File: src/rtl/ex_stage_pkg.sv
// Shared definitions for the execute stage: default widths, ALU op / result-class
// codes and the bubble values loaded into the pipeline latches.
package ex_stage_pkg;

  localparam int EX_DW   = 32;
  localparam int EX_AW   = 5;
  localparam int EX_OPW  = 8;
  localparam int EX_SELW = 3;

  localparam logic [EX_OPW-1:0] EXE_NOP_OP = 8'h00;
  localparam logic [EX_OPW-1:0] EXE_AND_OP = 8'h24;
  localparam logic [EX_OPW-1:0] EXE_OR_OP  = 8'h25;
  localparam logic [EX_OPW-1:0] EXE_XOR_OP = 8'h26;
  localparam logic [EX_OPW-1:0] EXE_NOR_OP = 8'h27;
  localparam logic [EX_OPW-1:0] EXE_SLL_OP = 8'h7C;
  localparam logic [EX_OPW-1:0] EXE_SRL_OP = 8'h02;
  localparam logic [EX_OPW-1:0] EXE_SRA_OP = 8'h03;

  localparam logic [EX_SELW-1:0] EXE_RES_NOP   = 3'b000;
  localparam logic [EX_SELW-1:0] EXE_RES_LOGIC = 3'b001;
  localparam logic [EX_SELW-1:0] EXE_RES_SHIFT = 3'b010;

  // Bit positions inside the controller's {stall_mem, stall_ex, stall_id} vector.
  localparam int STALL_ID  = 0;
  localparam int STALL_EX  = 1;
  localparam int STALL_MEM = 2;

  typedef struct packed {
    logic [EX_OPW-1:0]  aluop;
    logic [EX_SELW-1:0] alusel;
    logic [EX_DW-1:0]   data1;
    logic [EX_DW-1:0]   data2;
    logic               we;
    logic [EX_AW-1:0]   waddr;
  } idex_t;

  typedef struct packed {
    logic               we;
    logic [EX_AW-1:0]   waddr;
    logic [EX_DW-1:0]   wdata;
  } exmem_t;

  localparam idex_t IDEX_BUBBLE = '{
    aluop:  EXE_NOP_OP,
    alusel: EXE_RES_NOP,
    data1:  '0,
    data2:  '0,
    we:     1'b0,
    waddr:  '0
  };

  localparam exmem_t EXMEM_BUBBLE = '{we: 1'b0, waddr: '0, wdata: '0};

endpackage

File: src/rtl/ex_alu.sv
// Single-cycle logic/shift ALU. Purely combinational; the result class selects
// which unit drives the output, anything unrecognised yields zero.
module ex_alu
  import ex_stage_pkg::*;
#(
  parameter int DW   = EX_DW,
  parameter int OPW  = EX_OPW,
  parameter int SELW = EX_SELW
) (
  input  logic [OPW-1:0]  aluop_i,
  input  logic [SELW-1:0] alusel_i,
  input  logic [DW-1:0]   d1_i,
  input  logic [DW-1:0]   d2_i,
  output logic [DW-1:0]   result_o
);

  localparam int SHW = $clog2(DW);

  logic [SHW-1:0] shamt;
  logic [DW-1:0]  logic_res;
  logic [DW-1:0]  shift_res;

  // Shift amount comes from operand 1; its upper bits are ignored.
  assign shamt = d1_i[SHW-1:0];

  // NOTE: every output of a combinational block gets a default first, so no path
  // through the case statements can leave it unassigned and infer a latch.
  always_comb begin
    logic_res = '0;
    shift_res = '0;
    result_o  = '0;

    unique case (aluop_i)
      EXE_AND_OP: logic_res = d1_i & d2_i;
      EXE_OR_OP:  logic_res = d1_i | d2_i;
      EXE_XOR_OP: logic_res = d1_i ^ d2_i;
      EXE_NOR_OP: logic_res = ~(d1_i | d2_i);
      default:    logic_res = '0;
    endcase

    unique case (aluop_i)
      EXE_SLL_OP: shift_res = d2_i << shamt;
      EXE_SRL_OP: shift_res = d2_i >> shamt;
      EXE_SRA_OP: shift_res = DW'($signed(d2_i) >>> shamt);
      default:    shift_res = '0;
    endcase

    unique case (alusel_i)
      EXE_RES_LOGIC: result_o = logic_res;
      EXE_RES_SHIFT: result_o = shift_res;
      default:       result_o = '0;
    endcase
  end

endmodule

File: src/rtl/ex_stage.sv
// Execute stage: ID/EX latch, logic/shift ALU, EX/MEM latch and a retirement
// counter, with stall/bubble/flush handling from the pipeline controller.
module ex_stage
  import ex_stage_pkg::*;
#(
  parameter int DW   = EX_DW,
  parameter int AW   = EX_AW,
  parameter int OPW  = EX_OPW,
  parameter int SELW = EX_SELW
) (
  input  logic            clk,
  input  logic            rst_n,
  input  logic [OPW-1:0]  id_aluop_i,
  input  logic [SELW-1:0] id_alusel_i,
  input  logic [DW-1:0]   id_data1_i,
  input  logic [DW-1:0]   id_data2_i,
  input  logic            id_we_i,
  input  logic [AW-1:0]   id_waddr_i,
  input  logic [2:0]      stall_i,
  input  logic            flush_i,
  output logic            ex_we_o,
  output logic [AW-1:0]   ex_waddr_o,
  output logic [DW-1:0]   ex_wdata_o,
  output logic            mem_we_o,
  output logic [AW-1:0]   mem_waddr_o,
  output logic [DW-1:0]   mem_wdata_o,
  output logic [31:0]     retired_o
);

  idex_t       idex_q,    idex_d;
  exmem_t      exmem_q,   exmem_d;
  logic [31:0] retired_q, retired_d;
  logic [DW-1:0] alu_result;

  logic stall_id, stall_ex, stall_mem;
  assign stall_id  = stall_i[STALL_ID];
  assign stall_ex  = stall_i[STALL_EX];
  assign stall_mem = stall_i[STALL_MEM];

  ex_alu #(
    .DW   (DW),
    .OPW  (OPW),
    .SELW (SELW)
  ) u_alu (
    .aluop_i  (idex_q.aluop),
    .alusel_i (idex_q.alusel),
    .d1_i     (idex_q.data1),
    .d2_i     (idex_q.data2),
    .result_o (alu_result)
  );

  assign ex_we_o    = idex_q.we;
  assign ex_waddr_o = idex_q.waddr;
  assign ex_wdata_o = alu_result;

  assign mem_we_o    = exmem_q.we;
  assign mem_waddr_o = exmem_q.waddr;
  assign mem_wdata_o = exmem_q.wdata;
  assign retired_o   = retired_q;

  // A stage inserts a bubble when its upstream is stalled but it is free to move.
  always_comb begin
    idex_d = idex_q;
    if (flush_i) begin
      idex_d = IDEX_BUBBLE;
    end else if (stall_id && !stall_ex) begin
      idex_d = IDEX_BUBBLE;
    end else if (!stall_ex) begin
      idex_d = '{
        aluop:  id_aluop_i,
        alusel: id_alusel_i,
        data1:  id_data1_i,
        data2:  id_data2_i,
        we:     id_we_i,
        waddr:  id_waddr_i
      };
    end
  end

  always_comb begin
    exmem_d = exmem_q;
    if (flush_i) begin
      exmem_d = EXMEM_BUBBLE;
    end else if (stall_ex && !stall_mem) begin
      exmem_d = EXMEM_BUBBLE;
    end else if (!stall_mem) begin
      exmem_d = '{we: ex_we_o, waddr: ex_waddr_o, wdata: ex_wdata_o};
    end
  end

  // The entry in EX/MEM retires on any edge where MEM is not stalled; wraps naturally.
  always_comb begin
    retired_d = retired_q + {31'b0, (exmem_q.we && !stall_mem)};
  end

  // NOTE: state registers use non-blocking assignments so every flop samples the
  // pre-edge values of the others, regardless of statement order.
  always_ff @(posedge clk or negedge rst_n) begin
    if (!rst_n) begin
      idex_q    <= IDEX_BUBBLE;
      exmem_q   <= EXMEM_BUBBLE;
      retired_q <= '0;
    end else begin
      idex_q    <= idex_d;
      exmem_q   <= exmem_d;
      retired_q <= retired_d;
    end
  end

endmodule
File: config.mk
export PLATFORM = ihp-sg13g2
export DESIGN_NAME = ex_stage
export DESIGN_NICKNAME = d
export VERILOG_FILES = /design/src/rtl/ex_stage_pkg.sv /design/src/rtl/ex_alu.sv /design/src/rtl/ex_stage.sv
export SDC_FILE = /design/constraint.sdc
export NUM_CORES = 1
export LEC_CHECK = 0
export ABC_AREA = 1
export BUFFER_PORTS_ARGS = -buffer_cell sg13g2_buf_2
export CAP_MARGIN = 25
export CORE_MARGIN = 22
export CORE_UTILIZATION = 30
export DETAILED_ROUTE_END_ITERATION = 8
export PLACE_DENSITY_LB_ADDON = 0.3
export RECOVER_POWER = 50
export SLEW_MARGIN = 20
export SYNTH_ARGS = -nofsm -noshare
export SYNTH_HDL_FRONTEND = slang
export SYNTH_HIERARCHICAL = 1
export SYNTH_SLANG_ARGS = --single-unit
File: constraint.sdc
create_clock -name clk -period 2.41 [get_ports clk]
set_input_delay 0.3615 -clock clk [delete_from_list [all_inputs] [get_ports clk]]
set_output_delay 0.3615 -clock clk [all_outputs]
set_load 0.03 [all_outputs]
---- After elaboration in Yosys (flattened, before gate mapping) ----
Index checks and enable logic that the tools add are counted.
word-level totals
  bits in registers ....................... 151
  output and inout port bits .............. 108
  logic and storage cells ................. 43
cells by class
  add/sub/neg operators ................... 1
  eq/ne operators ......................... 11
  shifts and indexed selects .............. 3
  mux-type cells .......................... 9
  bitwise gates (word level) .............. 4
  reduce and logical (&&, ||, !) cells .... 5
operator list
  cell                                                                     count
  81-bit 2-to-1 mux                                                        3
  32-bit one-hot mux with 4 select lines                                   1
  38-bit 2-to-1 mux                                                        3
  32-bit one-hot mux with 3 select lines                                   1
  32-bit one-hot mux with 2 select lines                                   1
  32-bit by 1-bit adder with 32-bit output                                 1
  32-bit bitwise AND                                                       1
  8-bit by 6-bit == test with 1-bit output, second input constant          4
  32-bit inverter                                                          1
  32-bit bitwise OR                                                        1
  32-bit by 5-bit << shifter with 32-bit output                            1
  32-bit by 5-bit right shift with 32-bit output                           1
  32-bit by 5-bit >>> shifter with 32-bit output                           1
  32-bit bitwise XOR                                                       1
  8-bit by 2-bit == test with 1-bit output, second input constant          2
  8-bit by 7-bit == test with 1-bit output, second input constant          1
  3-bit by 1-bit inequality test with 1-bit output, second input constant  2
  3-bit by 1-bit == test with 1-bit output, second input constant          1
  3-bit by 2-bit == test with 1-bit output, second input constant          1
  1-bit logical AND                                                        3
  1-bit logical NOT                                                        2

---- Depth between registers and ports, before layout ----
Gate-level depths: netlist of the first run.
  word-level depth ........................ 7
  mapped depth ............................ 17

---- Cells and area by module ----
The synthesis of the first run kept the hierarchy.
modules (own cells, without submodules)
  module    instances  cells each  area an instance (µm²)  seq. area each (µm²)
  ex_stage  1          656         11492.4                 7397.3
  ex_alu    1          1122        9511.6                  0.0

---- Worst setup path after synthesis of the first run ----
No wires, ideal clock.
  kind .................................... input-to-reg
  from .................................... input port stall_i[2]
  to ...................................... register retired_q[31] (netlist: retired_o[31])
  setup time .............................. 119 ps
  arrival ................................. 2099 ps
  slack ................................... 192 ps
  stages on the path ...................... 12
  cells stage by stage .................... inv_4 nand3_1 nor3_2 nand4_1 nor3_2 nand4_1 nor3_2 nand4_1 nor3_2 nand4_1 nand2_1 nand2_1
on the way
  cells in the longest elaborated chain, start to end .. 3
RTL lines
  what                                      line             source
  from (decl)                               ex_stage.sv:19   input logic [2:0] stall_i,
  1-bit logical NOT                         ex_stage.sv:93   retired_d = retired_q + {31'b0, (exmem_q.we && !stall_mem)};
  1-bit logical AND                         ex_stage.sv:93
  32-bit by 1-bit adder with 32-bit output  ex_stage.sv:93
  net retired_d[31]                         ex_stage.sv:32   logic [31:0] retired_q, retired_d;
  to (signal assigned)                      ex_stage.sv:106  retired_q <= retired_d;
  to (decl)                                 ex_stage.sv:32
The timed path passes the listed nets, and every way through them passes these cells.
A chain may end at the register's enable or synchronous reset.

---- Worst setup path after layout of the first run ----
  from .................................... register idex_q[39] (netlist bit)
  to ...................................... output port ex_wdata_o[7]
on the way
  cells in the longest elaborated chain, start to end .. 3
  elaborated cells on any way between the ends .. 5
RTL lines
  what                                                                    line             source
  from (decl)                                                             ex_stage.sv:30   idex_t idex_q, idex_d;
  from (signal assigned)                                                  ex_stage.sv:104  idex_q <= idex_d;
  32-bit by 5-bit >>> shifter with 32-bit output (tied with other cells)  ex_alu.sv:44     EXE_SRA_OP: shift_res = DW'($signed(d2_i) >>> shamt);
  32-bit one-hot mux with 3 select lines (*)                              ex_alu.sv:41     unique case (aluop_i)
  32-bit one-hot mux with 2 select lines (*)                              ex_alu.sv:48     unique case (alusel_i)
  to (decl)                                                               ex_stage.sv:23   output logic [DW-1:0] ex_wdata_o,
Mark *: on every way between the ends. The rest lies on a longest branch, timed or not.

==> impl_metrics.yaml, run 1 <==
worst_setup_path:
  cp-endpoint: "ex_wdata_o[7]"
  r2r_end: "mem_wdata_o[14]$_DFFE_PN0P_"
  start_kind: "flip-flop"
  timing.reg2reg.setup_slack_ps: 180
  worstPathMaxFanout: 7
  cp-end-kind: "primary output"
  path_class: "flip-flop to primary output"
  crit_arrival_ps: 1940
  required_ps: 2050
  setup.worst_path.start: "idex_q[39]$_DFFE_PN0P_"
  regToRegStartpoint: "idex_q[77]$_DFFE_PN0P_"
  rr_worst_depth: 22
synth:
  syn_inst: 1778
  ys.flop_type: "dfrbpq_1"
  synth_seq_cells: 151
  ys.warnings.count: 4
  syn_area_um2: 21000
  synth_seq_area_share_pct: 35.2
  synth_cell_types: 30
  synth_fp_nets: 1865
  syn_avg_cell_area_um2: 11.8
power_and_ir_drop:
  ir_drop_mv: 11.8
  p_leak_uw: 2.81
  p_per_area_nw_per_um2: 276
timing:
  fin_ws_ps: 104
  period_minus_slack_ps: 2310
  drv_fanout: 1
  hold_viol: 0
  tightest_slew_ps: 388
  setup_viol: 0
  rsz0062_at_grt: "true"
  min_period_over_period_pct: 95.7
  max_freq_ghz: 0.434
  max_slew_margin_pct: 84.5
  skew_ps: 27.6
  drv_slew: 0
placed_design:
  pre_cts_slack_ps: 210
  dp_hpwl_um: 55600
  port_buffers: 194
  dpl_cell_area_um2: 23200
  gp_congestion: 0.549
floorplan:
  num_rows: 69
  die_area_um2: 95200
  die_y_um: 309
  coreArea_um2: 69000
  die_w_um: 309
  start_util_pct: 30.5
  boundaryPins: 195
  nWellTaps: 0
outcome:
  status: "finished with violations"
  violations: "max-fanout violations"
detailed_routing:
  dr_total_vias: 13600
  drc: 0
  final_antenna_net_count: 0
  routedWlPerCell_um: 31.3
  vias_per_cell: 6.28
  drt_pass1_iterations: 6
  wl_um: 67800
  initialDrtViolationCount: 1118
global_routing:
  antenna_found_initial: 0
  grt_pass1_wl_um: 97700
  grt.total_usage_pct: 9.15
  grt_pass1_vias: 13000
  grt_max_degree: 17
  grt_overflow: 0
cts:
  clkLatencyLatePin_ps: 390
  root_buffer: "buf_8"
  cts.sinks: 151
  cts_hold_buf: 0
  clkTransAtPathRegs_ps: 30
  cts_buffers: 49
  clock_path_buffers: 3
  cts_max_level: 5
  cts_tree: "done"
layout:
  diodes: 0
  areaGrowthSynthToFinish_pct: 21.7
  nets: 2247
  mostFrequentLayoutCells: "363 x nand3_1, 340 x nand2_1, 226 x inv_1"
  nFillCells: 4689
  finish.instance_area_um2: 25600
  final_common_cell: "nand3_1"
  drive_above_1_share_pct: 17.6
job:
  maxCapViolCount: 0
worst_hold_path:
  min_path_type: "input pin to flip-flop"
where the power goes:
part,internal [uW],switching [uW]
logic,211,398
clock network,1980,948
registers,3450,55.6
metrics by stage:
step	power [uW]	util [%]	setup TNS, ps	instances	hold slack [ps]
3_5_place_dp	4100	33.7	0	2064	286
6_report	7040	37.0	0	2167	150
4_1_cts	7060	36.2	0	2139	107
5_1_grt	7270	37.0	-166	2167	77.9
3_3_place_gp	4100	33.7	0	2064	287
2_1_floorplan	3850	-	0	1778	276
routing by layer:
metal   wire, um  track usage (%)  vias up
Metal2     32700             21.6     6307
Metal4      3450            0.249       20
Metal5       212                0        -
Metal3     31400             15.4      556
Metal1         -                -     6726
state kept, by name, summed over array words and instances (netlist names):
signal / flops
ex_waddr_o: 5
ex_we_o: 1
idex_q: 75
mem_waddr_o: 5
mem_wdata_o: 32
mem_we_o: 1
retired_o: 32
cell usage after synthesis, types with 7 or more instances:
master      n  area [um^2]
nand2_1   369         2680
nand3_1   363         3290
inv_1     219         1190
o21ai_1   192         1740
dfrbpq_1  151         7400
a21oi_1    73          662
nor2_1     65          472
buf_1      64          464
nand2b_1   53          481
a22oi_1    35          380
buf_2      31          281
and2_1     26          236
nor2b_1    19          172
nor2_2     14          152
buf_4      13          189
xnor2_1    13          189
a21o_1     11          140
nand2_2    10          109
nand4_1     8         87.1
nor3_1      8         72.6
buf_8       7          165
what timing repair did:
item                       CTS  global route
setup buffers               17            28
setup endpoints to repair   32            33
resized for setup           14            97
pin swaps                    4            28
worst min path at each step:
stage                     cells after the start                           to                         from
after global placement                        2  mem_wdata_o[15]$_DFFE_PN0P_  mem_wdata_o[15]$_DFFE_PN0P_
after floorplan                               2       idex_q[37]$_DFFE_PN0P_       idex_q[37]$_DFFE_PN0P_
after CTS                                     3    ex_waddr_o[2]$_DFFE_PN0P_                id_waddr_i[2]
after global routing                          3       idex_q[69]$_DFFE_PN0P_               id_data1_i[31]
final                                         3       idex_q[69]$_DFFE_PN0P_               id_data1_i[31]
after detailed placement                      1      retired_o[19]$_DFF_PN0_      retired_o[19]$_DFF_PN0_
critical path: stages (launching register included):
cell and delay (ps):
dfrbpq_2 260, buf_2 140, buf_1 190, nand3_1 190, nand3_1 90, o21ai_1 100
nand2_1 50, nand2_1 70, a21oi_1 130, nand2_1 80, nand2_1 40, nand2_1 70
buf_2 140
area by class of cell:
type	instances	area, um^2	share of cell area (%)
multi-input cells	1286	11400	44.7
flip-flops and latches	151	7410	29.0
repair buffers	446	3910	15.3
clock buffers	49	1500	5.89
inverters	226	1260	4.95
clock inverters	9	49.0	0.192
logic make-up (layout without fill, tap and decap cells):
| family | count (synthesis) | after routing | share of synthesized area (%) |
|---|---|---|---|
| buf+inv | 341 | 730 | 11.2 |
| simple gates | 955 | 955 | 38.3 |
| compound gates | 313 | 313 | 14.1 |
| flops | 151 | 151 | 35.2 |
| xor+xnor | 18 | 18 | 1.24 |
No activity file was read; power rests on OpenSTA's default activity.
==> run 2, diff against run 1 <==
ABC_CLOCK_PERIOD_IN_PS = 2410   (was unset)
CORE_MARGIN = 25   (was 22)
==> run 2 against run 1 <==
Effect of this change: the flow still finishes with violations (max-fanout violations); maximum frequency decreased by 1.6%; first-iteration DRC count is 20% lower; power increased by 0.11%; cell count fell by 0.69%; setup slack worse by 37 ps; largest power group unchanged; register-to-register slack gained 180 ps; highest routed layer unchanged; combinational power hardly changed; flip-flop and latch count unchanged; utilization is 0.22 points lower; clock skew decreased by 11 ps; critical endpoint is now ex_wdata_o[0]; clock power is essentially flat; sequential power is essentially flat.
==> impl_metrics.yaml, run 2 (same netlist as run 1, synthesis figures left out) <==
detailed_routing:
  drt_pass1_iterations: 5
  final_antenna_net_count: 0
  routedWlPerCell_um: 31.7
  vias_per_cell: 6.25
  drc: 0
  dr_total_vias: 13500
  initialDrtViolationCount: 890
  wl_um: 68300
global_routing:
  grt.total_usage_pct: 8.87
  grt_pass1_wl_um: 98900
  antenna_found_initial: 0
  grt_pass1_vias: 13100
  grt_overflow: 0
  grt_max_degree: 17
timing:
  setup_viol: 0
  whs_ps: 152
  skew_ps: 17.1
  max_freq_ghz: 0.427
  hold_viol: 0
  min_period_over_period_pct: 97.2
  period_minus_slack_ps: 2340
  tightest_slew_ps: 416
  drv_slew: 0
  rsz0062_at_grt: "true"
  max_slew_margin_pct: 83.4
  setup-tns-final_ps: 0
  drv_fanout: 1
layout:
  final_common_cell: "nand3_1"
  drive_above_1_share_pct: 17.5
  nets: 2232
  diodes: 0
  areaGrowthSynthToFinish_pct: 20.7
  regMostFlops: "idex_q"
  mostFrequentLayoutCells: "363 x nand3_1, 343 x nand2_1, 225 x inv_1"
  largest_reg_flops: 75
worst_setup_path:
  cp_slowest_cell: "dfrbpq_2"
  crit_arrival_ps: 1980
  path_cells: "inv_4, buf_1, nand2_1, nand3_1, nand3_1, nand3_1, nand3_1, nand3_1, nand2_1, nand2b_1, buf_4"
  cp_common_cell: "nand3_1"
  path_class: "flip-flop to primary output"
  max_stage_delay_ps: 220
  start_kind: "flip-flop"
  cp-end-kind: "primary output"
  worstPathMaxFanout: 7
  required_ps: 2050
cts:
  cts.sinks: 151
  cts_max_level: 5
  cts_buffers: 49
  cts_hold_buf: 0
  clkTransAtPathRegs_ps: 30
  cts_tree: "done"
  clock_path_buffers: 3
  clkLatencyLatePin_ps: 390
  root_buffer: "buf_8"
power_and_ir_drop:
  p_leak_uw: 2.81
  p_per_area_nw_per_um2: 278
  ir_drop_mv: 7.77
placed_design:
  dp_hpwl_um: 56600
  port_buffers: 194
  gp_congestion: 0.592
floorplan:
  die_area_um2: 99000
  die_y_um: 315
  coreArea_um2: 68900
  die_w_um: 315
  nWellTaps: 0
  num_rows: 69
  start_util_pct: 30.5
  boundaryPins: 195
outcome:
  violations: "max-fanout violations"
  status: "finished with violations"
worst_hold_path:
  min_path_type: "input pin to flip-flop"
job:
  maxCapViolCount: 0
[run 2: per-layer routing]
| layer | vias to the layer above | part of all wire [%] | track usage [%] | wire [um] |
|---|---|---|---|---|
| Metal5 | - | 0.40 | 0.0695 | 276 |
| Metal4 | 18 | 5.1 | 0.276 | 3450 |
| Metal3 | 549 | 47 | 15.1 | 32100 |
| Metal2 | 6196 | 48 | 20.5 | 32500 |
| Metal1 | 6693 | - | - | - |
[run 2: what timing repair did]
item | in CTS | in global routing
resized for setup | 11 | 82
pin swaps | 2 | 16
setup buffers | 6 | 15
endpoints found under the setup margin | 27 | 32
[run 2: critical path: cells and delay by family (launching register included)]
| kind | cells | cell delay [ps] |
|---|---|---|
| flops | 1 | 220 |
| buf+inv | 3 | 300 |
| simple gates | 8 | 1070 |
[run 2: final timing paths]
path                                             start                      end  slack [ps]  depth (start not counted)
worst max register to register    mem_we_o$_DFFE_PN0P_  retired_o[31]$_DFF_PN0_         360                         12
worst max-delay path            idex_q[38]$_DFFE_PN0P_            ex_wdata_o[0]          70                         11
worst min register to register  retired_o[6]$_DFF_PN0_   retired_o[6]$_DFF_PN0_         290                          1
min in group asynchronous                        rst_n  retired_o[12]$_DFF_PN0_         620                          2
worst min-delay path                     id_data2_i[1]    idex_q[7]$_DFFE_PN0P_         150                          3
max in group asynchronous                        rst_n    idex_q[7]$_DFFE_PN0P_        1210                          4
[run 2: where the power goes]
group,total (uW),switching (uW),internal (uW)
Sequential,3500,54.3,3450
Clock,2940,955,1980
Combinational,611,401,210
[run 2: final cells by class]
type                            count  area (um^2)
Sequential cell                   151         7410
Timing Repair Buffer              431         3770
Fill cell                        4656        43500
Multi-Input combinational cell   1286        11400
Clock inverter                      9         49.0
Inverter                          226         1270
Clock buffer                       49         1500
[run 2: per-stage QoR]
step | total power (uW) | instances | setup WS [ps] | util (%) | cell area [um^2]
after detailed placement | 4110 | 2073 | 208 | 33.8 | 23300
final | 7050 | 2152 | 67.8 | 36.8 | 25400
after global placement | 4110 | 2073 | 215 | 33.8 | 23300
after CTS | 7060 | 2137 | 5.33 | 36.2 | 25000
after global routing | 7280 | 2152 | -14.9 | 36.8 | 25400
after floorplan | 3850 | 1778 | 192 | - | 21000
==> run 3, diff against run 2 <==
SETUP_SLACK_MARGIN = 0.3   (was unset)
==> run 3 against run 2 <==
Effect of this change: the run still ends with max-fanout violations unresolved; global-route usage up 0.28 points; final area up 14%; power up 1.2%; clock skew down 11 ps; critical path type is now flip-flop to flip-flop; count of clock-buffer cells in the layout unchanged; clock power about the same; setup slack worse by 18 ps; sequential power about the same.
==> impl_metrics.yaml, run 3 (same netlist as run 1, synthesis figures left out) <==
outcome:
  status: "finished with violations"
  violations: "max-fanout violations"
cts:
  cts_max_level: 5
  clock_path_buffers: 3
  root_buffer: "buf_8"
  clkTransAtPathRegs_ps: 30
  cts.sinks: 151
  cts_buffers: 49
  clkLatencyLatePin_ps: 380
  cts_tree: "done"
detailed_routing:
  drt_pass1_iterations: 5
  routedWlPerCell_um: 30.5
  drc: 0
  final_antenna_net_count: 0
  wl_um: 71800
  vias_per_cell: 6.16
  dr_total_vias: 14500
  initialDrtViolationCount: 1044
floorplan:
  nWellTaps: 0
  boundaryPins: 195
  start_util_pct: 30.5
  num_rows: 69
  die_w_um: 315
  die_y_um: 315
  die_area_um2: 99000
  coreArea_um2: 68900
placed_design:
  dp_hpwl_um: 56900
  dpl_cell_area_um2: 23300
  dpl.cell_count: 2073
  port_buffers: 194
  gp_congestion: 0.603
worst_setup_path:
  max_stage_delay_ps: 260
  r2r_end: "mem_wdata_o[2]$_DFFE_PN0P_"
  cp_slowest_cell: "dfrbpq_2"
  path_class: "flip-flop to flip-flop"
  regToRegStartpoint: "idex_q[38]$_DFFE_PN0P_"
  cp_common_cell: "buf_2"
  timing.reg2reg.setup_slack_ps: 50
  crit_arrival_ps: 2610
  cp-end-kind: "flip-flop"
  cp.depth: 28
  worstPathMaxFanout: 5
  crit_buf_inv: 14
  rr_worst_depth: 28
  start_kind: "flip-flop"
  critPathTopFamily: "buffers and inverters"
  setup.worst_path.start: "idex_q[38]$_DFFE_PN0P_"
  required_ps: 2660
  cp-endpoint: "mem_wdata_o[2]$_DFFE_PN0P_"
layout:
  final_common_cell: "nand3_1"
  drive_above_1_share_pct: 25.5
  nets: 2435
  largest_reg_flops: 75
  finish.instance_area_um2: 28800
  mostFrequentLayoutCells: "363 x nand3_1, 346 x buf_1, 229 x nand2_1"
  diodes: 0
  areaGrowthSynthToFinish_pct: 37.3
  fin_util_pct: 41.9
  regMostFlops: "idex_q"
  fin_cells: 2355
global_routing:
  grt_max_degree: 17
  grt_overflow: 0
  grt_pass1_wl_um: 102000
  grt.total_usage_pct: 9.15
  grt_pass1_vias: 13700
  antenna_found_initial: 0
timing:
  min_period_over_period_pct: 97.9
  period_minus_slack_ps: 2360
  setup-tns-final_ps: 0
  drv_slew: 0
  max_slew_margin_pct: 77.8
  drv_fanout: 1
  max_freq_ghz: 0.424
  rsz0062_at_grt: "true"
  tightest_slew_ps: 556
  setup_viol: 0
  hold_viol: 0
  skew_ps: 6.31
power_and_ir_drop:
  ir_drop_mv: 7.24
  p_per_area_nw_per_um2: 247
  p_leak_uw: 2.67
  total_power_uw: 7140
worst_hold_path:
  min_path_type: "input pin to flip-flop"
job:
  maxCapViolCount: 0
==> run 3: cell types whose count changed in the layout (fill, tap and decap cells not counted), sizes merged <==
cell,before,now
buf,480,683
==> run 3: worst min-delay path: stages <==
cell and delay (ps):
buf_2 60, nand3_1 40, o21ai_1 40
==> run 3: metrics by stage <==
stage,setup WS (ps),hold slack [ps]
3_3_place_gp,219,284
3_5_place_dp,181,285
4_1_cts,164,120
6_report,50.2,158
2_1_floorplan,195,276
5_1_grt,-83.4,122
==> run 3: worst min-delay path by stage <==
stage / startpoint / end / slack, ps / cells after the start
2_1_floorplan: idex_q[37]$_DFFE_PN0P_ / idex_q[37]$_DFFE_PN0P_ / 280 / 2
3_3_place_gp: retired_o[19]$_DFF_PN0_ / retired_o[19]$_DFF_PN0_ / 280 / 1
3_5_place_dp: retired_o[11]$_DFF_PN0_ / retired_o[11]$_DFF_PN0_ / 280 / 1
4_1_cts: id_data2_i[12] / idex_q[18]$_DFFE_PN0P_ / 120 / 3
5_1_grt: id_aluop_i[3] / idex_q[76]$_DFFE_PN0P_ / 120 / 3
6_report: id_data1_i[10] / idex_q[48]$_DFFE_PN0P_ / 160 / 3
==> run 3: repair_timing <==
| item | 4_1_cts | 5_1_grt |
|---|---|---|
| setup endpoints to repair | 32 | 45 |
| pin swaps | 108 | 89 |
| cloned | 0 | 0 |
| hold buffers | 0 | 0 |
| setup buffers | 137 | 87 |
| gates resized for setup | 292 | 167 |
==> run 3: metal layers <==
layer | track usage (%) | vias up | wire [um]
Metal4 | 0.483 | 7 | 4900
Metal1 | - | 7128 | -
Metal5 | 0 | - | 48
Metal2 | 21.9 | 6668 | 34900
Metal3 | 14.9 | 703 | 32000
==> run 3: area by class of cell <==
cell class                 instances  area [um^2]
clock buffer                      49         1500
clock inverter                     9         49.0
fill                            4461        40000
inverter                         226         1310
multi-input combinational       1286        12000
sequential                       151         7420
timing repair buffer             634         6540
==> run 3: report_power, final <==
| part | internal (uW) | switching (uW) | total [uW] |
|---|---|---|---|
| sequential | 3450 | 56.7 | 3510 |
| clock | 1980 | 924 | 2910 |
| combinational | 282 | 440 | 722 |
| total | 5710 | 1420 | 7140 |
